File: src/rtl/runner_timer.sv
// Loadable up or down counter that saturates at TERM_VAL and flags it.
module runner_timer #(
    parameter int               WIDTH    = 4,
    parameter bit               COUNT_UP = 1'b0,
    parameter logic [WIDTH-1:0] TERM_VAL = '0
) (
    input  logic             clock,
    input  logic             reset_n,
    input  logic             load_i,
    input  logic [WIDTH-1:0] load_val_i,
    input  logic             en_i,
    output logic             term_o
);

    logic [WIDTH-1:0] count_q;
    logic [WIDTH-1:0] count_d;

    assign term_o = (count_q == TERM_VAL);

    always_comb begin
        count_d = count_q;
        if (load_i) begin
            count_d = load_val_i;
        end else if (en_i && !term_o) begin
            count_d = COUNT_UP ? count_q + WIDTH'(1) : count_q - WIDTH'(1);
        end
    end

    // NOTE: clocked state uses non-blocking assignments so every register samples pre-edge values.
    always_ff @(posedge clock or negedge reset_n) begin
        if (!reset_n) begin
            count_q <= '0;
        end else begin
            count_q <= count_d;
        end
    end

endmodule : runner_timer

File: config.mk
export PLATFORM = asap7
export DESIGN_NAME = runner_timer
export DESIGN_NICKNAME = d
export VERILOG_FILES = /design/src/rtl/runner_timer.sv
export SDC_FILE = /design/constraint.sdc
export NUM_CORES = 1
export LEC_CHECK = 0
export ABC_AREA = 1
export BUFFER_PORTS_ARGS = -buffer_cell BUFx2_ASAP7_75t_R
export CAP_MARGIN = 20
export CORE_AREA = 1.2 1.2 5.3 5.5
export CORNER = BC
export CTS_CLUSTER_DIAMETER = 50
export DETAILED_ROUTE_END_ITERATION = 8
export DIE_AREA = 0 0 6.5 6.7
export GPL_TIMING_DRIVEN = 0
export SLEW_MARGIN = 5
export SYNTH_ARGS = -nofsm -noshare
export SYNTH_HDL_FRONTEND = slang
export SYNTH_SLANG_ARGS = --single-unit
export TNS_END_PERCENT = 5
File: constraint.sdc
# times in ps, capacitances in fF
create_clock -name clock -period 300 [get_ports clock]
set_clock_uncertainty 20 [all_clocks]
set_input_delay 30 -clock clock [delete_from_list [all_inputs] [get_ports clock]]
set_output_delay 30 -clock clock [all_outputs]
set_load 10 [all_outputs]
==> results.md, run 1 <==
- Max Buffers Root-to-Sink: 2
- Total track usage: 0.0265
- XOR/XNOR Fraction of Synth Area: 0.0359
- CTS Sinks: 4
- Worst Reg2Reg Path Length in Cells: 4
- Skew-Pair Late Insertion Delay: 25 ps
- Mapped Area: 4.46 sq um
- Crit Reg-Reg Startpoint: count_q[0]
- Max reg flops: 4
- Buf/Inv on CP: 1
- Ant. Diodes: 0
- Register area share after synthesis: 0.340
- Startpoint Class: flop
- Critical-path cell list: NAND2x2, NOR2x1, BUFx2
- Compound-cell area share of the yosys netlist: 0.239
- Share of cells above drive strength 1: 0.520
- Crit path time final: 194 ps
- Fmax: 5160 MHz
- Post-layout util: 0.400
- Part of the cycle the worst path needs: 0.647
- YS warnings: 1
- Uppermost layer routed: M5
- Wire length on M3: 29 um
- Wire per inst: 0.900 um
- Crit Path Category: flop to output pin
- Max Cap Viol: 0
- Final HPWL DP: 62.3 um
- Reg2Reg Setup Slack: 132 ps
- Cells after Synth: 32
- Req. time, crit path: 250 ps
- Hold Crit Class: primary input to asynchronous set/reset pin
- Biggest regs: count_q: 4 flops
- Yosys reg bits: 4
- Worst-case hold slack: 1.47 ps
- Synth area leader: DFFASRHQNx1
- Root Driver: BUFx2
- Simple-gate share of the synthesized area: 0.333
- Fin Setup TNS: 0 ps
- GPL Wtd Cong: 0.445
- Die width: 6.50 um
- Initial core utilization: 0.272
- Vias after detailed routing: 311
- Layout Area Growth over Synthesis: 47.1%
- Clk slew on worst S/H paths: 7 ps
- Endpoints failing setup: 0
- Vert. Die Dim: 6.70 um
- Detail-routed via count per cell: 3.89
- Largest net degree at the start of global routing: 8
- DRT Pass-1 Iters: 2
- Status: finished clean
- Number of global-route vias before repair: 318
- Largest family of logic cells by synthesized area: simple AND/OR/NAND/NOR gates
- CTS tree: built
- Yosys cell types: 16
- M4 routed WL: 7 um
- CP Max Fanout: 5
- Hold Fails Final Rpt: 0
- Worst Tran Pin Value: 46.8 ps
- Initial drt markers: 16
- Largest Register: count_q
- RSZ-0062 raised after global routing: false
- Core area: 16.4 sq um
- Die ar.: 43.6 sq um
- Wl on M2: 30 um
- Port bufs: 8
- Max stage delay on crit path: 58 ps
- # rows: 15
- Peak supply drop: 0.00258 V
- # nets final: 60
- Critical path's top delay family: flip-flops
- Pre-CTS setup slack: 132 ps
- FF-to-FF End: count_q[2]
- Total CTS buffers: 3
- Worst path slowest cell: DFFASRHQNx1
- Max-slew violation total from the final report: 0
- Max-slew headroom: 0.854
- Synthesized-area fraction occupied by adder cells: 0
- Synth top area share: 0.340
- Lkg Pwr: 3.17 nW
- Power Dens Cells: 12000 mW/mm^2
- Io pins: 9
- Fillers: 97
- ANT nets after route: 0
- GRT Residual Overflow: 0
- Detailed Route WL: 72 um
- Mean Syn Cell Area: 0.139 sq um
- Crit. End Element: output pin
- Post-CTS sizing: 0
- Ranking of synthesized cells by area: DFFASRHQNx1 34%, OAI21x1 18%, NAND3x1 7.2%, NAND2x2 6.5%, AND2x2 3.9%
- Fin worst setup slack: 106 ps
- H-tree depth: 1
- First-pass GRT wire length: 135 um
- CP arrival: 144 ps
- DRC: 0
[worst max-delay path by stage]
stage          slack, ps         end  startpoint  depth (start not counted)
6_report             106      term_o  count_q[0]                          3
5_1_grt              100      term_o  count_q[0]                          3
4_1_cts              105      term_o  count_q[0]                          3
3_5_place_dp         132  count_q[1]  count_q[0]                          4
3_3_place_gp         133      term_o  count_q[0]                          3
2_1_floorplan        140      term_o  count_q[0]                          2
[metrics by stage]
stage | area, sq um | cells | power [mW]
after floorplan | 4.59 | 35 | 0.0513
after global placement | 6.05 | 73 | 0.0566
after detailed placement | 6.05 | 73 | 0.0569
after CTS | 6.56 | 80 | 0.0791
after global routing | 6.56 | 80 | 0.0828
final | 6.56 | 80 | 0.0784
[cell usage after synthesis (all sizes together)]
cell / n
AND2: 3
AND4: 1
DFFASRHQN: 4
INV: 4
NAND2: 4
NAND3: 2
NOR2: 1
OA21: 1
OAI21: 7
OAI22: 1
OR2: 2
TIEHI: 1
XOR2: 1
[power by group]
part | total, mW | leakage (nW) | internal, mW | switching [mW]
clock | 0.0211 | 0.130 | 0.0131 | 0.00793
combinational | 0.0309 | 2.58 | 0.0145 | 0.0163
sequential | 0.0265 | 0.467 | 0.0210 | 0.00551
total | 0.0784 | 3.17 | 0.0487 | 0.0298
[cells in the final DEF (no fill, tap or decap)]
master       instances
OA21x2               1
NOR2x1               1
TIEHIx1              4
OR2x2                2
INVx2                1
AND2x2               2
OAI21x1              7
AND2x4               1
INVx1                3
DFFASRHQNx1          4
BUFx2               15
XOR2x2               1
NAND2x2              2
NAND3x1              2
NAND2x1              2
OAI22x1              1
AND4x2               1
[cell type report]
cell class                      instances  area (sq um)  share of cell area
Tap cell                               30         0.875               0.133
Sequential cell                         4          1.52               0.231
Multi-Input combinational cell         23          2.71               0.413
Timing Repair Buffer                   12         0.875               0.133
Clock buffer                            3         0.219              0.0333
Tie cell                                4         0.175              0.0267
Inverter                                4         0.190              0.0289
[cell families after synthesis]
| logic type | after synthesis |
|---|---|
| AO/OA/AOI/OAI | 9 |
| flip-flops | 4 |
| buffers and inverters | 4 |
| XOR/XNOR | 1 |
| AND/OR/NAND/NOR | 13 |
| other | 1 |
[layer usage]
layer / vias to the layer above / global-route usage
M1: 137 / -
M2: 156 / 0.0573
M3: 15 / 0.0419
M4: 3 / 0.0194
M5: 0 / 0.0134
M6: 0 / 0
M7: - / 0
[worst reg2reg max path, stage by stage (launching register included)]
cell	delay [ps]
DFFASRHQNx1	58
NAND2x2	23
OAI21x1	21
AND2x4	23
OAI21x1	9
[what timing repair did]
item	4_1_cts	5_1_grt
hold endpoints to repair	6	0
hold buffers	4	0
setup buffers	0	0
setup endpoints to repair	0	0
(Power assumes the default switching activity.)
==> run 2: changes to the inputs <==
==> constraint.sdc (replaced) <==
# times in ps, capacitances in fF
create_clock -name clock -period 160 [get_ports clock]
set_clock_uncertainty 20 [all_clocks]
set_input_delay 16 -clock clock [delete_from_list [all_inputs] [get_ports clock]]
set_output_delay 16 -clock clock [all_outputs]
set_load 10 [all_outputs]
==> run 2 against run 1 <==
Count of clock-buffer cells in the layout stayed put. Critical endpoint unchanged. Clock power grew 85%. Largest cell class unchanged. Worst hold slack got worse by 0.29 ps. Wire length increased by 11%. Combinational power rose to 2.6 times the previous value. Sequential share of layout area decreased by 3.3 points. Non-clock buffer count is 13 higher. First-iteration DRC count down 94%. Critical path depth unchanged. Utilization grew 6.6 points. Power rose by 110%.
==> results.md, run 2 (synthesis gave the netlist of run 1 again) <==
- Status: finished clean
- Total CTS buffers: 3 (unchanged)
- Largest Register: count_q
- Total track usage: 0.0292 (+0.00273)
- Fin Setup TNS: 0 ps (unchanged)
- Hold Path Depth: 4
- Core area: 16.4 sq um (unchanged)
- Detailed Route WL: 80 um (+11%)
- DRC: 0 (unchanged)
- Most frequent cells in the layout: 23 x BUFx2, 7 x OAI21x1, 4 x DFFASRHQNx1, 4 x TIEHIx1, 4 x BUFx3
- Reg2Reg Setup Slack: 9 ps (-123 ps)
- Startpoint Class: flop
- Hold Fails Final Rpt: 0 (unchanged)
- CP arrival: 119 ps (-25 ps)
- Max-slew headroom: 0.863 (+0.00932)
- H-tree depth: 1 (unchanged)
- Power, Total: 0.164 mW (+110%)
- Power Dens Cells: 21500 mW/mm^2 (+80%)
- CTS Sinks: 4 (unchanged)
- Worst-case hold slack: 1.18 ps (-0.287 ps)
- Die width: 6.50 um (unchanged)
- Initial core utilization: 0.272 (unchanged)
- ANT nets after route: 0 (unchanged)
- Vias after detailed routing: 369 (+19%)
- Worst Reg2Reg Path Length in Cells: 4 (unchanged)
- Vert. Die Dim: 6.70 um (unchanged)
- Hold Crit Class: primary input to flop
- Endpoints failing setup: 0 (unchanged)
- Initial drt markers: 1 (-15)
- Largest net degree at the start of global routing: 8 (unchanged)
- Share of cells above drive strength 1: 0.619 (+0.0990)
- Max stage delay on crit path: 47 ps (-10 ps)
- GRT Residual Overflow: 0 (unchanged)
- Worst path slowest cell: DFFASRHQNx1
- Max reg flops: 4 (unchanged)
- Crit Reg-Reg Startpoint: count_q[0]
- Fmax: 6460 MHz
- Critical-path cell list: NAND2x2, NOR2x1, BUFx6f
- Lkg Pwr: 3.99 nW (+26%)
- P_sw: 0.0593 mW (+99%)
- Clock share of power: 0.237 (-0.032)
- DRT Pass-1 Iters: 3 (+1)
- Ant. Diodes: 0 (unchanged)
- FF-to-FF End: count_q[1]
- Fillers: 96 (-1.0%)
- Max Buffers Root-to-Sink: 2 (unchanged)
- Root Driver: BUFx2
- Internal Power: 0.105 mW (+120%)
- Io pins: 9 (unchanged)
- Placed Cells: 73 (unchanged)
- # rows: 15 (unchanged)
- Req. time, crit path: 124 ps (-126 ps)
- Part of the cycle the worst path needs: 0.967
- Commonest non-fill, non-tap cell in the layout: BUFx2
- Crit Path Category: flop to output pin
- CP Max Fanout: 3 (-2)
- Critical path's top delay family: flip-flops
- Worst setup startpoint: count_q[0]
- Max Cap Viol: 0 (unchanged)
- Post-route insts no fill: 93 (+16%)
- Skew-Pair Late Insertion Delay: 25 ps (about the same)
- Buf/Inv on CP: 1 (unchanged)
- Hold EP: count_q[2]
- Crit path time final: 155 ps
- # nets final: 73 (+22%)
- Detail-routed via count per cell: 3.97 (+2.1%)
- Die ar.: 43.6 sq um (unchanged)
- Seq pwr share: 0.282 (-0.056)
- Worst Tran Pin Value: 43.8 ps (-2.98 ps)
- Clk slew on worst S/H paths: 7 ps (about the same)
- First-pass GRT wire length: 152 um (+13%)
- GPL Wtd Cong: 0.445 (unchanged)
- Hold Startpoint: en_i
- Wire per inst: 0.860 um (-4.4%)
- Peak supply drop: 0.00509 V (+97%)
- Gate power share: 0.480 (+0.087)
- Max-slew violation total from the final report: 0 (unchanged)
- Sw frac: 0.361 (-0.0190)
- Final HPWL DP: 62.3 um (unchanged)
- Crit. End Element: output pin
- Number of global-route vias before repair: 385 (+21%)
- Biggest regs: count_q: 4 flops
- Layout Area Growth over Synthesis: 71.3%
- Port bufs: 8 (unchanged)
- CTS tree: built
run 2: changes by cell type in the layout (fill, tap and decap cells not counted):
cell    change
BUFx3       +4
BUFx2       +8
BUFx6f      +1
run 2: power groups by stage:
stage	Sequential (mW)	Clock, mW	Combinational [mW]
global placement	0.0503	0	0.0559
floorplan	0.0491	0	0.0471
global route	0.0468	0.0429	0.0836
CTS	0.0471	0.0399	0.0746
finish	0.0464	0.0391	0.0790
detailed placement	0.0504	0	0.0564
run 2: cell type report:
class	count	area, sq um	area share
clock buffers	3	0.219	0.0286
inverters	4	0.190	0.0248
multi-input cells	23	2.71	0.355
flip-flops and latches	4	1.52	0.198
well taps	30	0.875	0.115
tie cells	4	0.175	0.0229
repair buffers	25	1.95	0.256
run 2: per-layer routing:
metal	up-vias	GRT usage	part of all wire	routed length, um
M2	185	0.0633	0.39	31
M6	0	0	0	0
M1	163	-	-	-
M7	-	0	0	0
M5	0	0.00926	0.038	3
M4	3	0.0184	0.10	8
M3	18	0.0526	0.46	37
run 2: per-stage QoR:
stage                     instance area [sq um]  utilization  setup WS (ps)
after global routing                       7.64        0.466         -0.268
after global placement                     6.05        0.369          -6.31
after floorplan                            4.59            -          0.264
final                                      7.64        0.466           5.31
after CTS                                  7.49        0.457          0.655
after detailed placement                   6.05        0.369          -7.57
run 2: worst min-delay path: stages:
cell     delay [ps]
BUFx2            11
OAI21x1          11
NAND3x1          12
OAI21x1           6
run 2: repair_timing:
item | 4_1_cts | 5_1_grt
gates resized for setup | 1 | 2
hold buffers | 13 | 0
endpoints found under the hold margin | 8 | 0
setup buffers | 3 | 1
setup endpoints to repair | 4 | 1
pin swaps | 1 | 2
run 2: how the worst max path moves through the flow:
| stage | endpoint | slack, ps | cells past startpoint |
|---|---|---|---|
| floorplan | count_q[0] | 0.3 | 4 |
| CTS | term_o | 0.7 | 3 |
| global placement | count_q[0] | -6 | 4 |
| detailed placement | count_q[1] | -8 | 4 |
| finish | term_o | 5 | 3 |
| global route | term_o | -0.3 | 3 |
==> run 3: changes to the inputs <==
--- a/config.mk
+++ b/config.mk
@@ -10,7 +10,6 @@
 export CAP_MARGIN = 20
 export CORE_AREA = 1.2 1.2 5.3 5.5
 export CORNER = BC
-export CTS_CLUSTER_DIAMETER = 50
 export DETAILED_ROUTE_END_ITERATION = 8
 export DIE_AREA = 0 0 6.5 6.7
 export GPL_TIMING_DRIVEN = 0
==> constraint.sdc (replaced) <==
# times in ps, capacitances in fF
create_clock -name clock -period 180 [get_ports clock]
set_clock_uncertainty 20 [all_clocks]
set_input_delay 18 -clock clock [delete_from_list [all_inputs] [get_ports clock]]
set_output_delay 18 -clock clock [all_outputs]
set_load 10 [all_outputs]
==> run 3 against run 2 <==
Critical path depth unchanged. Non-clock buffer count fell by 5. Sequential share of layout area is 1.3 points higher. Final area down 6.1%. Utilization is 2.8 points lower. Sequential cell count stayed put. Wire length up 2.5%. Die area did not move. Critical path type unchanged.
==> results.md, run 3 (synthesis gave the netlist of run 1 again) <==
- Status: finished clean
- Biggest regs: count_q: 4 flops
- Initial drt markers: 11 (+10)
- CTS tree: built
- ANT nets after route: 0 (unchanged)
- Startpoint Class: flop
- Wire per inst: 0.932 um (+8.3%)
- Endpoints failing setup: 0 (unchanged)
- Clk slew on worst S/H paths: 7 ps (about the same)
- Worst-case hold slack: 0.138 ps (-1.05 ps)
- Initial core utilization: 0.272 (unchanged)
- Crit path time final: 170 ps
- Vias after detailed routing: 342 (-7.3%)
- Crit Path Category: flop to output pin
- Max Cap Viol: 0 (unchanged)
- Commonest non-fill, non-tap cell in the layout: BUFx2
- # rows: 15 (unchanged)
- Share of cells above drive strength 1: 0.586 (-0.0328)
- Max reg flops: 4 (unchanged)
- Most frequent cells in the layout: 21 x BUFx2, 7 x OAI21x1, 4 x DFFASRHQNx1, 4 x TIEHIx1, 3 x INVx1
- Max-slew violation total from the final report: 0 (unchanged)
- Layout Area Growth over Synthesis: 60.8%
- Largest net degree at the start of global routing: 8 (unchanged)
- Fmax: 5880 MHz
- Fin Setup TNS: 0 ps (unchanged)
- Vert. Die Dim: 6.70 um (unchanged)
- Req. time, crit path: 142 ps (+18 ps)
- Buf/Inv on CP: 1 (unchanged)
- Part of the cycle the worst path needs: 0.944
- Total track usage: 0.0290 (-0.000171)
- Critical-path cell list: NAND2x2, NOR2x1, BUFx2
- H-tree depth: 1 (unchanged)
- Number of global-route vias before repair: 369 (-4.2%)
- Worst Tran Pin Value: 43.5 ps (-0.302 ps)
- Die width: 6.50 um (unchanged)
- Critical path's top delay family: flip-flops
- RSZ-0062 raised after global routing: false
- CP Max Fanout: 4 (+1)
- DRT Pass-1 Iters: 2 (-1)
- Max-slew headroom: 0.864 (+0.000945)
- Ant. Diodes: 0 (unchanged)
- First-pass GRT wire length: 151 um (-0.66%)
- Largest Register: count_q
- Core area: 16.4 sq um (unchanged)
- Max Buffers Root-to-Sink: 2 (unchanged)
- Power Dens Cells: 19300 mW/mm^2 (-10%)
- Wl on M2: 31 um (unchanged)
- DRC: 0 (unchanged)
- Detailed Route WL: 82 um (+2.5%)
- GRT Residual Overflow: 0 (unchanged)
- Wire length on M3: 37 um (unchanged)
- Peak supply drop: 0.00448 V (-12%)
- Final HPWL DP: 62.3 um (unchanged)
- Die ar.: 43.6 sq um (unchanged)
- CP arrival: 132 ps (+13 ps)
- Port bufs: 8 (unchanged)
- # nets final: 68 (-6.8%)
- Detail-routed via count per cell: 3.89 (-2.1%)
- Hold Fails Final Rpt: 0 (unchanged)
- CTS Sinks: 4 (unchanged)
- Lkg Pwr: 3.59 nW (-9.8%)
- Total CTS buffers: 3 (unchanged)
- Root Driver: BUFx2
- Hold Crit Class: primary input to flop
- Io pins: 9 (unchanged)
- GPL Wtd Cong: 0.445 (unchanged)
- Crit. End Element: output pin
- Max stage delay on crit path: 51 ps (+4 ps)
- M4 routed WL: 8 um (unchanged)
- Skew-Pair Late Insertion Delay: 25 ps (about the same)
- Worst path slowest cell: DFFASRHQNx1
## run 3: final timing paths
check / slack, ps / cells after the start / startpoint / to
setup / recovery: 10 / 3 / count_q[1] / term_o
hold / removal: 0.1 / 4 / load_val_i[2] / count_q[2]
setup reg to reg: 24 / 4 / count_q[1] / count_q[1]
hold reg to reg: 47 / 3 / count_q[3] / count_q[3]
max in group asynchronous: 127 / 4 / reset_n / count_q[1]
min in group asynchronous: 1 / 4 / reset_n / count_q[2]
## run 3: worst register-to-register path, stage delays in order (launching register included)
cell and delay, ps:
DFFASRHQNx1 51, NAND2x2 19, OAI21x1 20, AND2x4 23
OAI21x1 9
## run 3: stage by stage
step | cell area, sq um | util | cells | setup WS (ps) | total power [mW]
floorplan | 4.59 | - | 35 | 20.3 | 0.0855
global placement | 6.05 | 0.369 | 73 | 13.7 | 0.0944
detailed placement | 6.05 | 0.369 | 73 | 12.4 | 0.0949
CTS | 7.09 | 0.432 | 87 | 3.27 | 0.137
global route | 7.17 | 0.437 | 88 | 4.31 | 0.146
finish | 7.17 | 0.437 | 88 | 10.0 | 0.138
## run 3: power by group
group / internal (mW) / switching [mW] / leakage, nW
Sequential: 0.0350 / 0.00729 / 0.467
Combinational: 0.0301 / 0.0310 / 3.00
Clock: 0.0219 / 0.0130 / 0.130
## run 3: routing by layer
layer / GRT usage / share of wire / up-vias
M6: 0 / 0 / 0
M5: 0.00823 / 0.049 / 0
M7: 0 / 0 / -
M1: - / - / 153
M3: 0.0556 / 0.45 / 14
M4: 0.0223 / 0.098 / 3
M2: 0.0565 / 0.38 / 172
## run 3: layout make-up
cell class                 count  area, sq um
sequential                     4         1.52
timing repair buffer          20         1.49
fill                         101         9.23
tap                           30        0.875
inverter                       4        0.190
multi-input combinational     23         2.71
tie                            4        0.175
clock buffer                   3        0.219
## run 3: timing repair
item | CTS | global route
endpoints found under the setup margin | 1 | 1
endpoints found under the hold margin | 7 | 0
setup buffers | 1 | 1
pin swaps | 0 | 0
hold buffers | 10 | 0
gates resized for setup | 0 | 0
